<file path="src/rtl/button_event_arbiter_pkg.sv">
// button_event_arbiter_pkg
// Shared types and constants for the button event arbiter.
//   evt_t              : one queued event {channel id, auto-repeat flag}
//   EVT_ID_MAX_W       : storage width of the id field. It bounds WIDTH to 256
//                        channels; narrower ids are zero-extended into it.
//   evt_id_w()         : id width for a given channel count (minimum 1)
//   DEFAULT_FIFO_DEPTH : default event FIFO depth
package button_event_arbiter_pkg;

  localparam int DEFAULT_FIFO_DEPTH = 4;
  localparam int EVT_ID_MAX_W       = 8;

  function automatic int evt_id_w(input int width);
    return (width > 1) ? $clog2(width) : 1;
  endfunction

  typedef struct packed {
    logic [EVT_ID_MAX_W-1:0] id;
    logic                    rpt;
  } evt_t;

endpackage

</file>
<file path="src/rtl/button_event_arbiter_if.sv">
// button_event_arbiter_if
// Valid/ready event port carrying the FIFO head.
//   evt_valid  : head event present (master -> slave)
//   evt_ready  : consumer accepts head (slave -> master)
//   evt_id     : channel index of head event
//   evt_repeat : head event is an auto-repeat
// Modports: master (event producer), slave (event consumer).
interface button_event_arbiter_if #(
  parameter int ID_W = 2
);
  logic            evt_valid;
  logic            evt_ready;
  logic [ID_W-1:0] evt_id;
  logic            evt_repeat;

  modport master (output evt_valid, output evt_id, output evt_repeat, input evt_ready);
  modport slave  (input evt_valid, input evt_id, input evt_repeat, output evt_ready);
endinterface

</file>
<file path="src/rtl/button_event_arbiter_rr_arbiter.sv">
// rr_arbiter
// Round-robin arbiter. The search starts one past the last granted index and
// the pointer advances only when a grant is actually issued.
//   clk, rst_n  : clock, asynchronous active-low reset
//   req         : per-channel requests
//   en          : grant enable (downstream has room)
//   grant       : one-hot grant (zero when nothing granted)
//   grant_idx   : index of granted channel
//   grant_valid : a grant was issued this cycle
module rr_arbiter
  import button_event_arbiter_pkg::*;
#(
  parameter int WIDTH = 4,
  parameter int IDX_W = evt_id_w(WIDTH)
) (
  input  logic             clk,
  input  logic             rst_n,
  input  logic [WIDTH-1:0] req,
  input  logic             en,
  output logic [WIDTH-1:0] grant,
  output logic [IDX_W-1:0] grant_idx,
  output logic             grant_valid
);

  logic [IDX_W-1:0] last_reg;
  logic [IDX_W-1:0] cand;

  always_comb begin
    grant       = '0;
    grant_idx   = '0;
    grant_valid = 1'b0;
    cand        = '0;
    // Offsets 1..WIDTH visit every channel once, ending on last_reg itself.
    for (int k = 1; k <= WIDTH; k++) begin
      cand = IDX_W'((int'(last_reg) + k) % WIDTH);
      if (en && !grant_valid && req[cand]) begin
        grant_valid = 1'b1;
        grant[cand] = 1'b1;
        grant_idx   = cand;
      end
    end
  end

  always_ff @(posedge clk or negedge rst_n) begin
    if (!rst_n) begin
      last_reg <= '0;
    end else if (grant_valid) begin
      last_reg <= grant_idx;
    end
  end

endmodule

</file>
<file path="src/rtl/button_event_arbiter.sv">
// button_event_arbiter
// Turns debounced button levels into a serialized stream of press events.
// Rising edges (and, optionally, auto-repeat ticks) set a per-channel pending
// request; a round-robin arbiter moves one request per cycle into a shared
// event FIFO whose head is presented on a valid/ready port.
//   clk, rst_n   : clock, asynchronous active-low reset
//   btn_in       : debounced button levels, synchronous to clk
//   evt          : event port (master): evt_valid/evt_ready/evt_id/evt_repeat
//   pending      : per-channel requests waiting for a FIFO slot
//   overflow     : sticky, a request was coalesced into an existing one
//   clr_overflow : synchronous clear of overflow (a same-cycle set wins)
// Optional feature: define BTN_AUTOREPEAT_EN for per-channel hold counters
// that issue repeat events after HOLD_DELAY cycles and then every
// REPEAT_PERIOD cycles. Without it evt_repeat is constant 0.
module button_event_arbiter
  import button_event_arbiter_pkg::*;
#(
  parameter int WIDTH         = 4,
  parameter int FIFO_DEPTH    = DEFAULT_FIFO_DEPTH,
  parameter int HOLD_DELAY    = 50000000,
  parameter int REPEAT_PERIOD = 12500000
) (
  input  logic                    clk,
  input  logic                    rst_n,
  input  logic [WIDTH-1:0]        btn_in,
  button_event_arbiter_if.master  evt,
  output logic [WIDTH-1:0]        pending,
  output logic                    overflow,
  input  logic                    clr_overflow
);

  localparam int ID_W  = evt_id_w(WIDTH);
  localparam int PTR_W = $clog2(FIFO_DEPTH);

  logic [WIDTH-1:0] prev_reg, pending_reg, flag_reg;
  logic [WIDTH-1:0] pending_next, flag_next;
  logic [WIDTH-1:0] rise, tick, req, grant;
  logic             overflow_reg, ovf_set;
  logic [ID_W-1:0]  grant_idx;
  logic             grant_valid;

  evt_t             mem [FIFO_DEPTH];
  logic [PTR_W-1:0] wr_ptr_reg, rd_ptr_reg;
  logic [PTR_W:0]   count_reg;
  logic             full, empty, pop, push, arb_en;
  evt_t             head, push_evt;

  assign rise = btn_in & ~prev_reg;

`ifdef BTN_AUTOREPEAT_EN
  localparam int CNT_MAX = (HOLD_DELAY > REPEAT_PERIOD) ? HOLD_DELAY : REPEAT_PERIOD;
  localparam int CNT_W   = (CNT_MAX > 1) ? $clog2(CNT_MAX) : 1;
  localparam logic [CNT_W-1:0] HOLD_LIM = CNT_W'(HOLD_DELAY - 1);
  localparam logic [CNT_W-1:0] REP_LIM  = CNT_W'(REPEAT_PERIOD - 1);
  localparam bit REPEAT_EN = 1'b1;

  generate
    for (genvar gi = 0; gi < WIDTH; gi++) begin : g_hold
      logic [CNT_W-1:0] cnt_reg;
      logic             phase_reg;  // 0: waiting for first repeat, 1: periodic

      assign tick[gi] = btn_in[gi] & prev_reg[gi] &
                        (cnt_reg == (phase_reg ? REP_LIM : HOLD_LIM));

      always_ff @(posedge clk or negedge rst_n) begin
        if (!rst_n) begin
          cnt_reg   <= '0;
          phase_reg <= 1'b0;
        end else if (!btn_in[gi] || rise[gi]) begin
          cnt_reg   <= '0;
          phase_reg <= 1'b0;
        end else if (tick[gi]) begin
          cnt_reg   <= '0;
          phase_reg <= 1'b1;
        end else begin
          cnt_reg   <= cnt_reg + 1'b1;
        end
      end
    end
  endgenerate
`else
  localparam bit REPEAT_EN = 1'b0;
  assign tick = '0;
`endif

  assign req = rise | tick;

  // FIFO status. A pop frees a slot in the same cycle, so a full FIFO can
  // still accept a grant while the consumer is draining.
  assign full   = (count_reg == (PTR_W+1)'(FIFO_DEPTH));
  assign empty  = (count_reg == '0);
  assign pop    = !empty && evt.evt_ready;
  assign arb_en = !full || pop;
  assign push   = grant_valid;

  rr_arbiter #(
    .WIDTH (WIDTH),
    .IDX_W (ID_W)
  ) u_arb (
    .clk         (clk),
    .rst_n       (rst_n),
    .req         (pending_reg),
    .en          (arb_en),
    .grant       (grant),
    .grant_idx   (grant_idx),
    .grant_valid (grant_valid)
  );

  // A new request on a channel that is granted this cycle re-arms the
  // pending bit with the new flag; otherwise it coalesces into the existing
  // request (original flag kept) and flags overflow.
  always_comb begin
    pending_next = pending_reg & ~grant;
    flag_next    = flag_reg;
    ovf_set      = 1'b0;
    for (int i = 0; i < WIDTH; i++) begin
      if (req[i]) begin
        if (pending_next[i]) begin
          ovf_set = 1'b1;
        end else begin
          pending_next[i] = 1'b1;
          flag_next[i]    = tick[i];
        end
      end
    end
  end

  always_comb begin
    push_evt     = '0;
    push_evt.id  = EVT_ID_MAX_W'(grant_idx);
    push_evt.rpt = flag_reg[grant_idx];
  end

  always_ff @(posedge clk or negedge rst_n) begin
    if (!rst_n) begin
      prev_reg     <= '0;
      pending_reg  <= '0;
      flag_reg     <= '0;
      overflow_reg <= 1'b0;
      wr_ptr_reg   <= '0;
      rd_ptr_reg   <= '0;
      count_reg    <= '0;
    end else begin
      prev_reg     <= btn_in;
      pending_reg  <= pending_next;
      flag_reg     <= flag_next;
      overflow_reg <= ovf_set | (overflow_reg & ~clr_overflow);
      if (push) wr_ptr_reg <= wr_ptr_reg + 1'b1;
      if (pop)  rd_ptr_reg <= rd_ptr_reg + 1'b1;
      count_reg    <= count_reg + (PTR_W+1)'(push) - (PTR_W+1)'(pop);
    end
  end

  // Storage has no reset: occupancy is tracked by count_reg alone.
  always_ff @(posedge clk) begin
    if (push) mem[wr_ptr_reg] <= push_evt;
  end

  assign head           = mem[rd_ptr_reg];
  assign evt.evt_valid  = !empty;
  assign evt.evt_id     = empty ? '0 : ID_W'(head.id);
  assign evt.evt_repeat = !empty && head.rpt && REPEAT_EN;
  assign pending        = pending_reg;
  assign overflow       = overflow_reg;

endmodule
</file>
<file path="src/flat_wrapper.sv">
// flat-port wrapper written by rule: the top's interface ports become plain ports
module button_event_arbiter_flat import button_event_arbiter_pkg::*;
#(
  parameter int WIDTH         = 4,
  parameter int FIFO_DEPTH    = DEFAULT_FIFO_DEPTH,
  parameter int HOLD_DELAY    = 50000000,
  parameter int REPEAT_PERIOD = 12500000
)
  (clk, rst_n, btn_in, pending, overflow, clr_overflow, evt_evt_valid, evt_evt_id, evt_evt_repeat, evt_evt_ready);
  button_event_arbiter_if evt_i ();
  input  logic clk;
  input  logic rst_n;
  input  logic [WIDTH-1:0] btn_in;
  output logic [WIDTH-1:0] pending;
  output logic overflow;
  input  logic clr_overflow;
  output wire logic [$bits(evt_i.evt_valid)-1:0] evt_evt_valid;
  output wire logic [$bits(evt_i.evt_id)-1:0] evt_evt_id;
  output wire logic [$bits(evt_i.evt_repeat)-1:0] evt_evt_repeat;
  input wire logic [$bits(evt_i.evt_ready)-1:0] evt_evt_ready;
  assign evt_evt_valid = evt_i.evt_valid;
  assign evt_evt_id = evt_i.evt_id;
  assign evt_evt_repeat = evt_i.evt_repeat;
  assign evt_i.evt_ready = evt_evt_ready;
  button_event_arbiter #(.WIDTH(WIDTH), .FIFO_DEPTH(FIFO_DEPTH), .HOLD_DELAY(HOLD_DELAY), .REPEAT_PERIOD(REPEAT_PERIOD)) u_core (.clk(clk), .rst_n(rst_n), .btn_in(btn_in), .evt(evt_i), .pending(pending), .overflow(overflow), .clr_overflow(clr_overflow));
endmodule
</file>
<file path="config.mk">
export PLATFORM = ihp-sg13g2
export DESIGN_NAME = button_event_arbiter_flat
export DESIGN_NICKNAME = d
export VERILOG_FILES = /design/src/rtl/button_event_arbiter_pkg.sv /design/src/rtl/button_event_arbiter_if.sv /design/src/rtl/button_event_arbiter_rr_arbiter.sv /design/src/rtl/button_event_arbiter.sv /design/src/flat_wrapper.sv
export SDC_FILE = /design/constraint.sdc
export NUM_CORES = 1
export LEC_CHECK = 0
export BUFFER_PORTS_ARGS = -buffer_cell sg13g2_buf_2
export CAP_MARGIN = 20
export CELL_PAD_IN_SITES_DETAIL_PLACEMENT = 1
export CELL_PAD_IN_SITES_GLOBAL_PLACEMENT = 1
export CORE_AREA = 24 24 97 100
export CTS_BUF_LIST = sg13g2_buf_16
export DETAILED_ROUTE_END_ITERATION = 8
export DIE_AREA = 0 0 121 124
export PLACE_DENSITY_LB_ADDON = 0.1
export SLEW_MARGIN = 20
export SYNTH_ARGS = -nofsm -noshare
export SYNTH_HDL_FRONTEND = slang
export SYNTH_SLANG_ARGS = --single-unit
export TNS_END_PERCENT = 5
</file>
<file path="constraint.sdc">
create_clock -name clk -period 2.6 [get_ports clk]
set_input_delay 0.26 -clock clk [delete_from_list [all_inputs] [get_ports clk]]
set_output_delay 0.26 -clock clk [all_outputs]
set_load 0.005 [all_outputs]
</file>
======== After elaboration in Yosys (flattened, before gate mapping) ========
Memories as Yosys holds them, arrays and structs flattened.
Cells that the tools add are included.
word-level totals
  flip-flop bits (word level) ............. 18
  RAM bits ................................ 12
  bits of input ports ..................... 8
  output and inout bits ................... 9
  memories ................................ 1
memory list
  memory      depth  width  read ports  clocked after Yosys merged registers in  wr ports  line                        RTL
  u_core.mem  4      3      1           0                                        1         button_event_arbiter.sv:42  evt_t mem [FIFO_DEPTH];
cells by class
  $add $sub $neg .......................... 8
  magnitude comparators ................... 9
  equal/unequal tests ..................... 1
  multiplexer cells ....................... 45
  bitwise operators ....................... 10
  reductions and logical operators ........ 19
operators by type and width
  cell                                                                count
  two-way mux 1 bit                                                   27
  two-way mux 4 bit                                                   4
  < comparator 2 x 3 -> 1 bit (second input constant)                 5
  logical AND 1 bit                                                   12
  OR 4 bit                                                            3
  binary-select mux 1 bit (select 2 bit)                              5
  two-way mux 2 bit                                                   5
  adder 2 x 1 -> 2 bit (second input constant)                        4
  bitwise AND 4 bit                                                   2
  demux 1 bit (select 2 bit)                                          4
  greater-or-equal comparator 2 x 1 -> 1 bit (second input constant)  4
  inverter 4 bit                                                      2
  logical NOT 1 bit                                                   5
  adder 2 bit (second input constant)                                 2
  adder 3 x 1 -> 3 bit                                                1
  == test 3 bit (second input constant)                               1
  logical NOT 3 bit                                                   1
  subtractor 3 x 1 -> 3 bit                                           1
  bitwise AND 1 bit                                                   1
  logical OR 1 bit                                                    1
  inverter 1 bit                                                      1
  OR 1 bit                                                            1

======== Longest topological paths before layout ========
Gate-level depths: netlist of the first run.
  depth after elaboration ................. 29
  mapped depth ............................ 6

======== Modules after synthesis ========
A second synthesis of the first run with hierarchy kept.
unflattened totals
  cells, all modules ...................... 166
  area, all modules ....................... 2975.3 µm²
modules (own cells, without submodules)
  module                instances  cells an instance  area an instance (µm²)  seq. area each (µm²)
  button_event_arbiter  1          87                 1972.2                  1175.7
  rr_arbiter            1          79                 1003.1                  98.0

======== Least setup slack after synthesis of the first run ========
Ideal clock, no wire load.
  path type ............................... reg2reg
  from .................................... register u_core.pending_reg[2] (netlist: u_core.pending[2])
  to ...................................... memory u_core.mem[2][1] (netlist name)
  setup time .............................. 122 ps
  arrival ................................. 910 ps
  slack ................................... 1568 ps
  cell stages (with the launch flop) ...... 7
  path buffers ............................ 1
  cells stage by stage .................... dfrbpq_1 buf_16 nor4_2 a21oi_2 nor2b_2 nand2_2 mux2_1
on the way
  longest elaborated chain between the ends .. 18
  elaborated cells on any way between the ends .. 28
RTL lines
  element                                  line                                   RTL
  start: declaration                       button_event_arbiter.sv:35             logic [WIDTH-1:0] prev_reg, pending_reg, flag_reg;
  start signal: assignment                 button_event_arbiter.sv:145            pending_reg <= pending_next;
  binary-select mux 1 bit (select 2 bit)   button_event_arbiter_rr_arbiter.sv:36  if (en && !grant_valid && req[cand]) begin
  two-way mux 1 bit (not written as such)  button_event_arbiter_rr_arbiter.sv:36
  logical AND 1 bit                        button_event_arbiter_rr_arbiter.sv:36
  two-way mux 1 bit                        button_event_arbiter_rr_arbiter.sv:36
  logical NOT 1 bit                        button_event_arbiter_rr_arbiter.sv:36
  logical AND 1 bit (2 in series)          button_event_arbiter_rr_arbiter.sv:36
  two-way mux 1 bit                        button_event_arbiter_rr_arbiter.sv:36
  logical NOT 1 bit                        button_event_arbiter_rr_arbiter.sv:36
  logical AND 1 bit (2 in series)          button_event_arbiter_rr_arbiter.sv:36
  two-way mux 1 bit                        button_event_arbiter_rr_arbiter.sv:36
  logical NOT 1 bit                        button_event_arbiter_rr_arbiter.sv:36
  logical AND 1 bit (2 in series)          button_event_arbiter_rr_arbiter.sv:36
  two-way mux 1 bit                        button_event_arbiter_rr_arbiter.sv:36
  two-way mux 1 bit                        button_event_arbiter.sv:156            if (push) mem[wr_ptr_reg] <= push_evt;
  two-way mux 1 bit (not written as such)  button_event_arbiter.sv:156
  end: declaration                         button_event_arbiter.sv:42
Parallel ways exist; a longest one is shown, timed or not. The select of a mux whose other input is x is not followed.

======== Worst setup path after layout of the first run ========
  from .................................... register u_core.pending_reg[0] (netlist: u_core.pending[0])
  to ...................................... memory u_core.mem[2][1] (netlist name)
The elaborated chain is that of the path after synthesis.

==> results by group, run 1 <==
Outcome
  – Outcome: finished, final reports clean

Critical path
  – CP Class: reg2reg
  – Worst setup EP type: register
  – Crit path buffers/inverters: 2
  – Slowest cell on crit path: dfrbpq_1
  – Worst Path Arrival: 1.25 ns
  – Worst-path fanout max: 8
  – Critical path launch point type: register
  – CP cell instances: buf_1, nor4_2, a21oi_2, buf_1, nor2b_2, nand2_2, mux2_1
  – Slowest stage delay, CP: 0.19 ns
  – WP data required: 2.62 ns
  – Most frequent cell on the critical path: buf_1
  – Top Family by Delay on Critical Path: buffers and inverters

Synthesis
  – Sequential fraction of the synthesis area: 49.3%
  – Synthesized area per cell: 18.6 sq um
  – Count of state elements after synthesis: 26
  – Yosys cell types: 34
  – Largest area contributor in the netlist: dfrbpq_1
  – Largest cells by area after synthesis: dfrbpq_1, mux2_1, nor2b_1
  – Ys Warns: 1
  – Synth Cell Area: 0.00259 sq mm
  – Yosys top cell area share: 49.3%
  – Mapped Cells: 139

Timing
  – Hold Fails Final Rpt: 0
  – Setup TNS Final: 0 ns
  – Relative slew slack: 90.1%
  – Fin crit period: 1.24 ns
  – Max-fanout violation count: 0
  – Clk_skew: 0.00167 ns
  – Slew at the pin closest to its max-slew limit: 0.248 ns
  – Final Cycle Share: 47.5%
  – Fin. max-slew vios: 0
  – RSZ-0062 raised after global routing: false
  – Max Clock Freq: 0.810 GHz
  – Finish-stage setup viols: 0
  – WHS: 0.218 ns

Routing
  – Drt drc: 0
  – DR WL Metal4: 4 um
  – WL Metal2: 2.24 mm
  – Drt initial violations: 52
  – Wire per inst: 23.8 um
  – First-pass iteration count of the detailed router: 4
  – Post-Route WL: 4.05 mm
  – Routed Antenna Nets: 0
  – Top layer in use: Metal4
  – Vias: 973
  – Metal3 routed WL: 1.80 mm
  – Vias/cell: 5.72

Cells and area
  – Area delta synth->final: 13.3%
  – Share of layout cells above drive strength 1: 17.6%
  – Max reg flops: 8
  – Non-Filler Instances: 170
  – Post-route cell area: 0.00293 sq mm
  – Fillcell total: 338
  – Post-layout net count: 178
  – Antenna Cells: 0

Pwr
  – NetSw: 0.000533 W
  – Comb pwr share: 34.0%
  – Leakage Power: 147 nW
  – Sequential share of power: 45.9%
  – Clock Power Share: 20.1%
  – Internal power: 0.00145 W
  – Switching Share: 26.9%
  – Max VDD drop: 4.77 mV
  – PwrDens: 676 mW/mm^2

Clock network
  – CTS clk-pin slew, worst paths: 0.02 ns
  – Post-CTS Setup Bufs: 0
  – # hold bufs at CTS: 0
  – Skew-Pair Late Insertion Delay: 0.13 ns
  – CTS root buffer: buf_16
  – Post-CTS sizing: 0
  – Clock sink count: 26
  – H-tree depth: 2
  – Total CTS buffers: 5
  – CTS tree: done
  – Maximum clock path buffer count: 2

Global routing
  – First-pass GRT wire length: 6.67 mm
  – Total GRT Usage: 4.03%
  – Vias in the first global route: 1,083
  – Initial antenna violation count: 0
  – Largest net degree at the start of global routing: 9
  – Gr ovfl total: 0

Floorplanning
  – Well Taps: 0
  – Row count: 19
  – I/O pin cnt: 17
  – Initial Util: 49.3%
  – Die ar.: 0.0150 sq mm
  – Core area: 0.00524 sq mm
  – Die H: 124 um
  – Die Wd: 121 um

Place
  – Post-DP HPWL: 3.24 mm
  – Routability cong.: 0.475
  – Buffers on Ports: 15
  – Dpl cells: 163
  – DP Area: 0.00269 sq mm

Worst hold path
  – Hold Path Class: in2reg

Run
  – Max-Cap Viols: 0
final cells by class:
cell class / instances / area, sq um / area share [%]
Sequential cell: 26 / 1270 / 43.5
Multi-Input combinational cell: 97 / 1120 / 38.1
Clock buffer: 5 / 227 / 7.74
Timing Repair Buffer: 23 / 194 / 6.63
Tie cell: 9 / 65.3 / 2.23
Inverter: 8 / 43.5 / 1.49
Clock inverter: 2 / 10.9 / 0.372
cell usage after synthesis:
| cell | instances |
|---|---|
| nand2_1 | 6 |
| mux2_1 | 9 |
| inv_1 | 8 |
| nor2b_1 | 11 |
| nor2_1 | 7 |
| or2_2 | 1 |
| tielo | 1 |
| buf_1 | 2 |
| a21o_1 | 4 |
| nor2_2 | 1 |
| buf_16 | 2 |
| xor2_1 | 2 |
| a22oi_1 | 6 |
| tiehi | 1 |
| nand4_1 | 1 |
| nor3_1 | 1 |
| nand2_2 | 2 |
| and3_1 | 1 |
| nand2b_2 | 1 |
| nand3_1 | 6 |
| dfrbpq_1 | 26 |
| nand2b_1 | 4 |
| nor2b_2 | 2 |
| nor4_2 | 2 |
| a21oi_2 | 1 |
| mux4_1 | 2 |
| buf_8 | 1 |
| o21ai_1 | 8 |
| a21oi_1 | 8 |
| a221oi_1 | 1 |
| xnor2_1 | 4 |
| and2_1 | 1 |
| or2_1 | 5 |
| buf_2 | 1 |
per-layer routing:
| layer | global-route usage, % | vias to the layer above |
|---|---|---|
| Metal1 | - | 551 |
| Metal2 | 9.77 | 420 |
| Metal3 | 6.65 | 2 |
| Metal4 | 0 | 0 |
| Metal5 | 0 | - |
power by group through the flow:
stage | logic (W) | clock network, W | registers [W]
after floorplan | 0.000591 | 0 | 0.000883
after global placement | 0.000659 | 0 | 0.000912
after detailed placement | 0.000679 | 0 | 0.000917
after CTS | 0.000682 | 0.000406 | 0.000914
after global routing | 0.000747 | 0.000422 | 0.000932
final | 0.000673 | 0.000397 | 0.000910
placed cells by master, fill, tap and decap left out:
master	count
nor3_1	1
nor2_1	7
inv_1	10
or2_2	1
nand2_2	2
buf_1	8
nand3_1	6
dfrbpq_1	26
nand2b_1	4
a22oi_1	6
and3_1	1
a221oi_1	1
a21o_1	4
buf_2	15
a21oi_1	8
xnor2_1	4
nor4_2	2
tiehi	8
nand2b_2	1
nor2b_1	11
mux4_1	2
nor2_2	1
nor2b_2	2
xor2_1	2
buf_16	5
nand2_1	6
mux2_1	9
nand4_1	1
or2_1	5
o21ai_1	8
tielo	1
a21oi_2	1
and2_1	1
worst paths after layout:
| path | from | end | cells after the start | slack [ns] |
|---|---|---|---|---|
| max | u_core.pending[0]$_DFF_PN0_ | u_core.mem[2][1]$_DFFE_PP_ | 7 | 1.36 |
| max reg2reg | u_core.pending[0]$_DFF_PN0_ | u_core.mem[2][1]$_DFFE_PP_ | 7 | 1.36 |
| min in group asynchronous | rst_n | u_core.pending[2]$_DFF_PN0_ | 1 | 0.34 |
| min reg2reg | u_core.mem[3][2]$_DFFE_PP_ | u_core.mem[3][2]$_DFFE_PP_ | 1 | 0.32 |
| max in group asynchronous | rst_n | u_core.count_reg[1]$_DFF_PN0_ | 2 | 1.97 |
| min | btn_in[1] | u_core.prev_reg[1]$_DFF_PN0_ | 1 | 0.22 |
through the flow:
| stage | worst slack, ns | utilization (%) | power, W |
|---|---|---|---|
| finish | 1.36 | 55.9 | 0.00198 |
| global route | 1.27 | 55.9 | 0.00210 |
| CTS | 1.36 | 55.9 | 0.00200 |
| detailed placement | 1.37 | 51.4 | 0.00160 |
| global placement | 1.41 | 51.4 | 0.00157 |
| floorplan | 1.57 | - | 0.00147 |
cell families after synthesis:
group / Yosys count / synth area share (%)
compound gates: 28 / 11.2
other cells: 2 / 0.561
mux: 11 / 9.26
flops: 26 / 49.3
xor+xnor: 6 / 3.37
simple gates: 52 / 19.3
buf+inv: 14 / 7.02
Note: power is estimated with default switching activity, not from simulation.
==> run 2, diff against run 1 <==
- ABC_AREA: default -> 1
- CORE_AREA: 24 24 97 100 -> 24 24 108 111
- DIE_AREA: 0 0 121 124 -> 0 0 132 135
- clock period: 2.6 -> 1 ns (I/O delays scaled with it)
==> results by group, run 2 <==
Clock network
  – # hold bufs at CTS: 0 (unchanged)
  – Clock sink count: 26 (unchanged)
  – H-tree depth: 2 (unchanged)
  – Total CTS buffers: 5 (unchanged)
  – CTS clk-pin slew, worst paths: 0.02 ns (about the same)
  – CTS tree: done
  – CTS root buffer: buf_16
  – Skew-Pair Late Insertion Delay: 0.14 ns (about the same)
  – Maximum clock path buffer count: 2 (unchanged)

Floorplanning
  – Core area: 0.00699 sq mm (+33%)
  – Die Wd: 132 um (+9.1%)
  – Die H: 135 um (+8.9%)
  – Die ar.: 0.0178 sq mm (+19%)
  – I/O pin cnt: 17 (unchanged)
  – Well Taps: 0 (unchanged)
  – Initial Util: 39.9% (-9.4 points)
  – Row count: 22 (+3)

Critical path
  – CP cell instances: buf_1, xnor2_1, nand2_1, nand3_1, buf_1, buf_1, buf_1, nand4_1, buf_2, xnor2_1, nand2_2, nand2_2, nand2_2, nand2_1
  – Reg2reg start: u_core.u_arb.last_reg[0]$_DFFE_PN0P_
  – R2r endpoint: u_core.count_reg[2]$_DFF_PN0_
  – Flop2flop setup slack: -0.51 ns (-1.88 ns)
  – WP data required: 1.02 ns (-1.60 ns)
  – Worst-path fanout max: 7 (-1)
  – Most frequent cell on the critical path: buf_1
  – Critical path launch point type: register
  – Slowest cell on crit path: dfrbpq_2
  – CP Class: reg2reg
  – Top Family by Delay on Critical Path: buffers and inverters
  – Slowest stage delay, CP: 0.22 ns (+0.03 ns)
  – Reg2Reg Depth: 14 (+7)
  – Crit path buffers/inverters: 5 (+3)
  – Worst Path Arrival: 1.53 ns (+0.28 ns)
  – Worst setup EP type: register

Global routing
  – First-pass GRT wire length: 9.89 mm (+48%)
  – Vias in the first global route: 1,666 (+54%)
  – Metal3 Use GR: 7.72% (+1.1 points)
  – Initial antenna violation count: 0 (unchanged)
  – Largest net degree at the start of global routing: 9 (unchanged)
  – Gr ovfl total: 0 (unchanged)
  – GRT busiest layer: Metal2
  – Metal4 usage: 0.318% (+0.32 points)
  – Total GRT Usage: 4.88% (+0.84 points)
  – Metal2 usage: 12.1% (+2.3 points)

Cells and area
  – Leading cell type in the layout, fill and taps excluded: buf_1
  – Max reg flops: 8 (unchanged)
  – Leading cell types in the layout, fill and taps excluded: buf_1, nand2_1, dfrbpq_1
  – Antenna Cells: 0 (unchanged)
  – Post-layout net count: 289 (+62%)
  – Area delta synth->final: 30.0%
  – Share of layout cells above drive strength 1: 19.9% (+2.2 points)
  – Fillcell total: 517 (+53%)
  – Post-route cell area: 0.00363 sq mm (+24%)

Routing
  – First-pass iteration count of the detailed router: 4 (unchanged)
  – Wire per inst: 21.3 um (-10%)
  – Drt initial violations: 58 (+12%)
  – Vias: 1,471 (+51%)
  – Post-Route WL: 6.01 mm (+48%)
  – Drt drc: 0 (unchanged)
  – Vias/cell: 5.22 (-8.9%)
  – Routed Antenna Nets: 0 (unchanged)

Synthesis
  – Ys Warns: 1 (unchanged)
  – Largest cells by area after synthesis: dfrbpq_1, nand2_1, nor2_1
  – Yosys top cell area share: 45.7% (-3.6 points)
  – Fraction of the mapped netlist area in compound gates: 10.7% (-0.49 points)
  – Count of state elements after synthesis: 26 (unchanged)
  – Mux cell area share after synthesis: 0% (-9.3 points)
  – Synth Cell Area: 0.00279 sq mm (+7.9%)
  – Synthesized area per cell: 14.2 sq um (-24%)
  – Sequential fraction of the synthesis area: 45.7% (-3.6 points)
  – Simple-gate share of the synthesized area: 30.0% (+11 points)
  – Largest family of logic cells by synthesized area: simple AND/OR/NAND/NOR gates
  – Cell with the most instances after synthesis: nand2_1
  – XOR/XNOR Fraction of Synth Area: 4.16% (+0.80 points)
  – Yosys cell types: 26 (-24%)
  – Mapped Cells: 197 (+42%)
  – Largest area contributor in the netlist: dfrbpq_1
  – Prevailing post-synth register cell: dfrbpq_1
  – Commonest cells in the netlist: nand2_1, dfrbpq_1, nor2_1

Timing
  – Fin crit period: 1.51 ns (+0.278 ns)
  – Relative slew slack: 90.9% (+0.76 points)
  – Slew at the pin closest to its max-slew limit: 0.229 ns (-0.0190 ns)
  – Hold Fails Final Rpt: 0 (unchanged)
  – Clk_skew: 0.00257 ns (+0.000899 ns)
  – RSZ-0062 raised after global routing: true
  – Max Clock Freq: 0.661 GHz (-18%)
  – Fin. max-slew vios: 0 (unchanged)
  – Worst setup margin: -0.513 ns (-1.88 ns)
  – Final Cycle Share: 151% (+100 points)
  – Max-fanout violation count: 0 (unchanged)
  – Finish-stage setup viols: 20 (+20)

Run
  – Max-Cap Viols: 0 (unchanged)

Worst hold path
  – Hold Startpoint: btn_in[1]
  – Worst Hold End: u_core.prev_reg[1]$_DFF_PN0_
  – Hold path cells: 1 (unchanged)
  – Hold Path Class: in2reg

Place
  – Post-DP HPWL: 4.58 mm (+41%)
  – Routability cong.: 0.470 (-1.1%)
  – DP Area: 0.00324 sq mm (+20%)
  – Buffers on Ports: 15 (unchanged)

Outcome
  – Failing checks: negative setup slack
  – Outcome: complete, but fails checks
run 2: changes by cell type in the layout (fill, tap and decap cells not counted), moves of 5 or more:
cell	delta
mux2_1	-9
inv_1	+12
a22oi_1	-6
nand2_1	+18
buf_1	+45
nor2_1	+12
nand2_2	+10
a21oi_1	+10
nand3_1	+9
inv_2	+5
nor2_2	+7
or2_1	-5
run 2: how the worst max path moves through the flow:
stage,from,end,slack (ns),depth (start not counted)
final,u_core.u_arb.last_reg[0]$_DFFE_PN0P_,u_core.count_reg[2]$_DFF_PN0_,-0.51,14
after global routing,u_core.u_arb.last_reg[0]$_DFFE_PN0P_,u_core.count_reg[2]$_DFF_PN0_,-0.68,14
after CTS,u_core.u_arb.last_reg[0]$_DFFE_PN0P_,u_core.count_reg[2]$_DFF_PN0_,-0.40,14
after detailed placement,u_core.u_arb.last_reg[0]$_DFFE_PN0P_,u_core.mem[1][1]$_DFFE_PP_,-0.44,12
after global placement,u_core.u_arb.last_reg[0]$_DFFE_PN0P_,u_core.overflow$_DFF_PN0_,-0.39,13
after floorplan,u_core.u_arb.last_reg[0]$_DFFE_PN0P_,u_core.count_reg[2]$_DFF_PN0_,-0.32,12
run 2: what timing repair did:
item	in CTS	in global routing
setup buffers	3	8
setup endpoints to repair	20	22
pin swaps	7	5
gates resized for setup	10	9
run 2: layout make-up:
type                            instances  area [sq um]  share of cell area [%]
Multi-Input combinational cell        141          1300                    35.9
Tie cell                                9          65.3                    1.80
Inverter                               25           158                    4.35
Clock inverter                          3          16.3                   0.450
Timing Repair Buffer                   73           581                    16.0
Clock buffer                            5           227                    6.26
Sequential cell                        26          1280                    35.2
run 2: through the flow:
step / instances / setup WS [ns] / utilization [%] / TNS, ns / hold slack [ns]
4_1_cts: 274 / -0.404 / 50.7 / -6.93 / 0.0501
2_1_floorplan: 204 / -0.322 / - / -4.33 / 0.132
3_5_place_dp: 263 / -0.436 / 46.4 / -7.36 / 0.199
6_report: 282 / -0.513 / 51.9 / -8.45 / 0.0593
3_3_place_gp: 263 / -0.387 / 46.4 / -6.42 / 0.198
5_1_grt: 282 / -0.683 / 51.9 / -11.50 / 0.0481
run 2: layer usage:
| metal | wire length, um | vias up |
|---|---|---|
| Metal1 | - | 803 |
| Metal2 | 3260 | 650 |
| Metal3 | 2580 | 18 |
| Metal4 | 167 | 0 |
| Metal5 | 0 | - |
run 2: logic make-up (layout without fill, tap and decap cells):
| kind of cell | Yosys count | after routing |
|---|---|---|
| compound gates | 32 | 32 |
| xor+xnor | 8 | 8 |
| buf+inv | 28 | 106 |
| flops | 26 | 26 |
| other cells | 2 | 9 |
| simple gates | 101 | 101 |
Power of run 2 is not shown: default switching activity piles up to over one toggle a cycle in this logic, so the estimate is an artifact.
==> run 3, diff against run 2 <==
- RECOVER_POWER: default -> 25
==> results by group, run 3 (synthesized netlist as in run 2, its figures left out) <==
Timing
  – Fin. max-slew vios: 0 (unchanged)
  – Final Cycle Share: 151% (about the same)
  – Worst setup margin: -0.514 ns (-0.000801 ns)
  – RSZ-0062 raised after global routing: true
  – Max-fanout violation count: 0 (unchanged)
  – Clk_skew: 0.00257 ns (unchanged)
  – Fin crit period: 1.51 ns (+0.000801 ns)
  – Max Clock Freq: 0.660 GHz (about the same)
  – Finish-stage setup viols: 20 (unchanged)
  – Slew at the pin closest to its max-slew limit: 0.229 ns (+0.0000904 ns)
  – Setup TNS Final: -8.47 ns (-0.0131 ns)
  – Hold Fails Final Rpt: 0 (unchanged)
  – Relative slew slack: 90.9% (about the same)
  – WHS: 0.0593 ns (-0.000000200 ns)

Cells and area
  – Leading cell types in the layout, fill and taps excluded: buf_1, nand2_1, dfrbpq_1
  – Max reg flops: 8 (unchanged)
  – Leading cell type in the layout, fill and taps excluded: buf_1
  – Fillcell total: 516 (-0.19%)
  – Antenna Cells: 0 (unchanged)
  – Area delta synth->final: 29.8%
  – Post-layout net count: 289 (unchanged)
  – Share of layout cells above drive strength 1: 18.8% (-1.1 points)

Floorplanning
  – Initial Util: 39.9% (unchanged)
  – Row count: 22 (unchanged)
  – Die Wd: 132 um (unchanged)
  – Die ar.: 0.0178 sq mm (unchanged)
  – Core area: 0.00699 sq mm (unchanged)
  – Well Taps: 0 (unchanged)
  – Die H: 135 um (unchanged)
  – I/O pin cnt: 17 (unchanged)

Clock network
  – # hold bufs at CTS: 0 (unchanged)
  – CTS root buffer: buf_16
  – Clock sink count: 26 (unchanged)
  – Skew-Pair Late Insertion Delay: 0.14 ns (about the same)
  – Maximum clock path buffer count: 2 (unchanged)
  – H-tree depth: 2 (unchanged)
  – CTS clk-pin slew, worst paths: 0.02 ns (about the same)
  – Total CTS buffers: 5 (unchanged)
  – CTS tree: done

Routing
  – Drt drc: 0 (unchanged)
  – Drt initial violations: 58 (unchanged)
  – Routed Antenna Nets: 0 (unchanged)
  – Wire per inst: 21.3 um (-0.13%)
  – Vias: 1,464 (-0.48%)
  – Post-Route WL: 6.00 mm (-0.13%)
  – Vias/cell: 5.19 (-0.48%)
  – First-pass iteration count of the detailed router: 4 (unchanged)

Worst hold path
  – Hold path cells: 1 (unchanged)
  – Hold Startpoint: btn_in[1]
  – Hold Path Class: in2reg

Critical path
  – Worst-path fanout max: 7 (unchanged)
  – Reg2reg start: u_core.u_arb.last_reg[0]$_DFFE_PN0P_
  – WP data required: 1.02 ns (about the same)
  – Top Family by Delay on Critical Path: buffers and inverters
  – CP cell instances: buf_1, xnor2_1, nand2_1, nand3_1, buf_1, buf_1, buf_1, nand4_1, buf_2, xnor2_1, nand2_2, nand2_2, nand2_2, nand2_1
  – Slowest stage delay, CP: 0.22 ns (about the same)
  – Critical Path Start: u_core.u_arb.last_reg[0]$_DFFE_PN0P_
  – CP Class: reg2reg
  – Slowest cell on crit path: dfrbpq_2
  – Reg2Reg Depth: 14 (unchanged)
  – Critical path launch point type: register
  – Worst setup EP type: register
  – Most frequent cell on the critical path: buf_1
  – Worst Path Arrival: 1.53 ns (about the same)
  – Critical path depth: 14 (unchanged)
  – Crit path buffers/inverters: 5 (unchanged)

Global routing
  – First-pass GRT wire length: 9.89 mm (unchanged)
  – Initial antenna violation count: 0 (unchanged)
  – Total GRT Usage: 4.88% (unchanged)
  – Vias in the first global route: 1,666 (unchanged)
  – Gr ovfl total: 0 (unchanged)
  – Largest net degree at the start of global routing: 9 (unchanged)

Place
  – Post-DP HPWL: 4.58 mm (unchanged)
  – Routability cong.: 0.470 (unchanged)
  – Buffers on Ports: 15 (unchanged)

Run
  – Max-Cap Viols: 0 (unchanged)

Outcome
  – Outcome: complete, but fails checks
  – Failing checks: negative setup slack
[run 3: cell types whose count changed in the layout (fill, tap and decap cells not counted)]
cell | before | now
buf_2 | 19 | 16
buf_1 | 53 | 56
[run 3: routing by layer]
metal   track usage [%]  up-vias  part of all wire [%]  routed length (um)
Metal1                -      804                     -                   -
Metal2             12.1      642                    54                3270
Metal3             7.72       18                    43                2560
Metal4            0.318        0                   2.8                 167
Metal5                0        -                     0                   0
[run 3: area by class of cell]
type / count / area, sq um / share of cell area, %
flip-flops and latches: 26 / 1280 / 35.3
inverters: 25 / 158 / 4.36
multi-input cells: 141 / 1300 / 35.9
clock buffers: 5 / 227 / 6.27
tie cells: 9 / 65.3 / 1.80
repair buffers: 73 / 575 / 15.9
clock inverters: 3 / 16.3 / 0.451
[run 3: per-stage QoR]
| stage | util, % | std cells | worst slack, ns | instance area [sq um] |
|---|---|---|---|---|
| 3_3_place_gp | 46.4 | 263 | -0.387 | 3240 |
| 4_1_cts | 50.7 | 274 | -0.404 | 3540 |
| 3_5_place_dp | 46.4 | 263 | -0.436 | 3240 |
| 5_1_grt | 51.8 | 282 | -0.683 | 3620 |
| 2_1_floorplan | - | 204 | -0.322 | 2840 |
| 6_report | 51.8 | 282 | -0.514 | 3620 |
[run 3: timing repair]
action | 4_1_cts | 5_1_grt
pin swaps | 7 | 5
setup buffers | 3 | 8
resized for setup | 10 | 9
hold endpoints to repair | 0 | 0
endpoints found under the setup margin | 20 | 22
cloned | 0 | 0
[run 3: worst paths after layout]
kind / to / slack, ns
worst max-delay path: u_core.count_reg[2]$_DFF_PN0_ / -0.51
worst max register to register: u_core.count_reg[2]$_DFF_PN0_ / -0.51
worst min-delay path: u_core.prev_reg[1]$_DFF_PN0_ / 0.06
max in group asynchronous: u_core.u_arb.last_reg[1]$_DFFE_PN0P_ / 0.46
min in group asynchronous: u_core.count_reg[1]$_DFF_PN0_ / 0.24
worst min register to register: u_core.mem[0][2]$_DFFE_PP_ / 0.31
[run 3: worst reg2reg max path, stage by stage, from the launching register on]
cell and delay [ns]:
dfrbpq_2 0.22, buf_1 0.09, xnor2_1 0.12, nand2_1 0.08
nand3_1 0.09, buf_1 0.12, buf_1 0.08, buf_1 0.07
nand4_1 0.10, buf_2 0.12, xnor2_1 0.14, nand2_2 0.08
nand2_2 0.04, nand2_2 0.04, nand2_1 0.03
Power of run 3 is left out for the same reason.
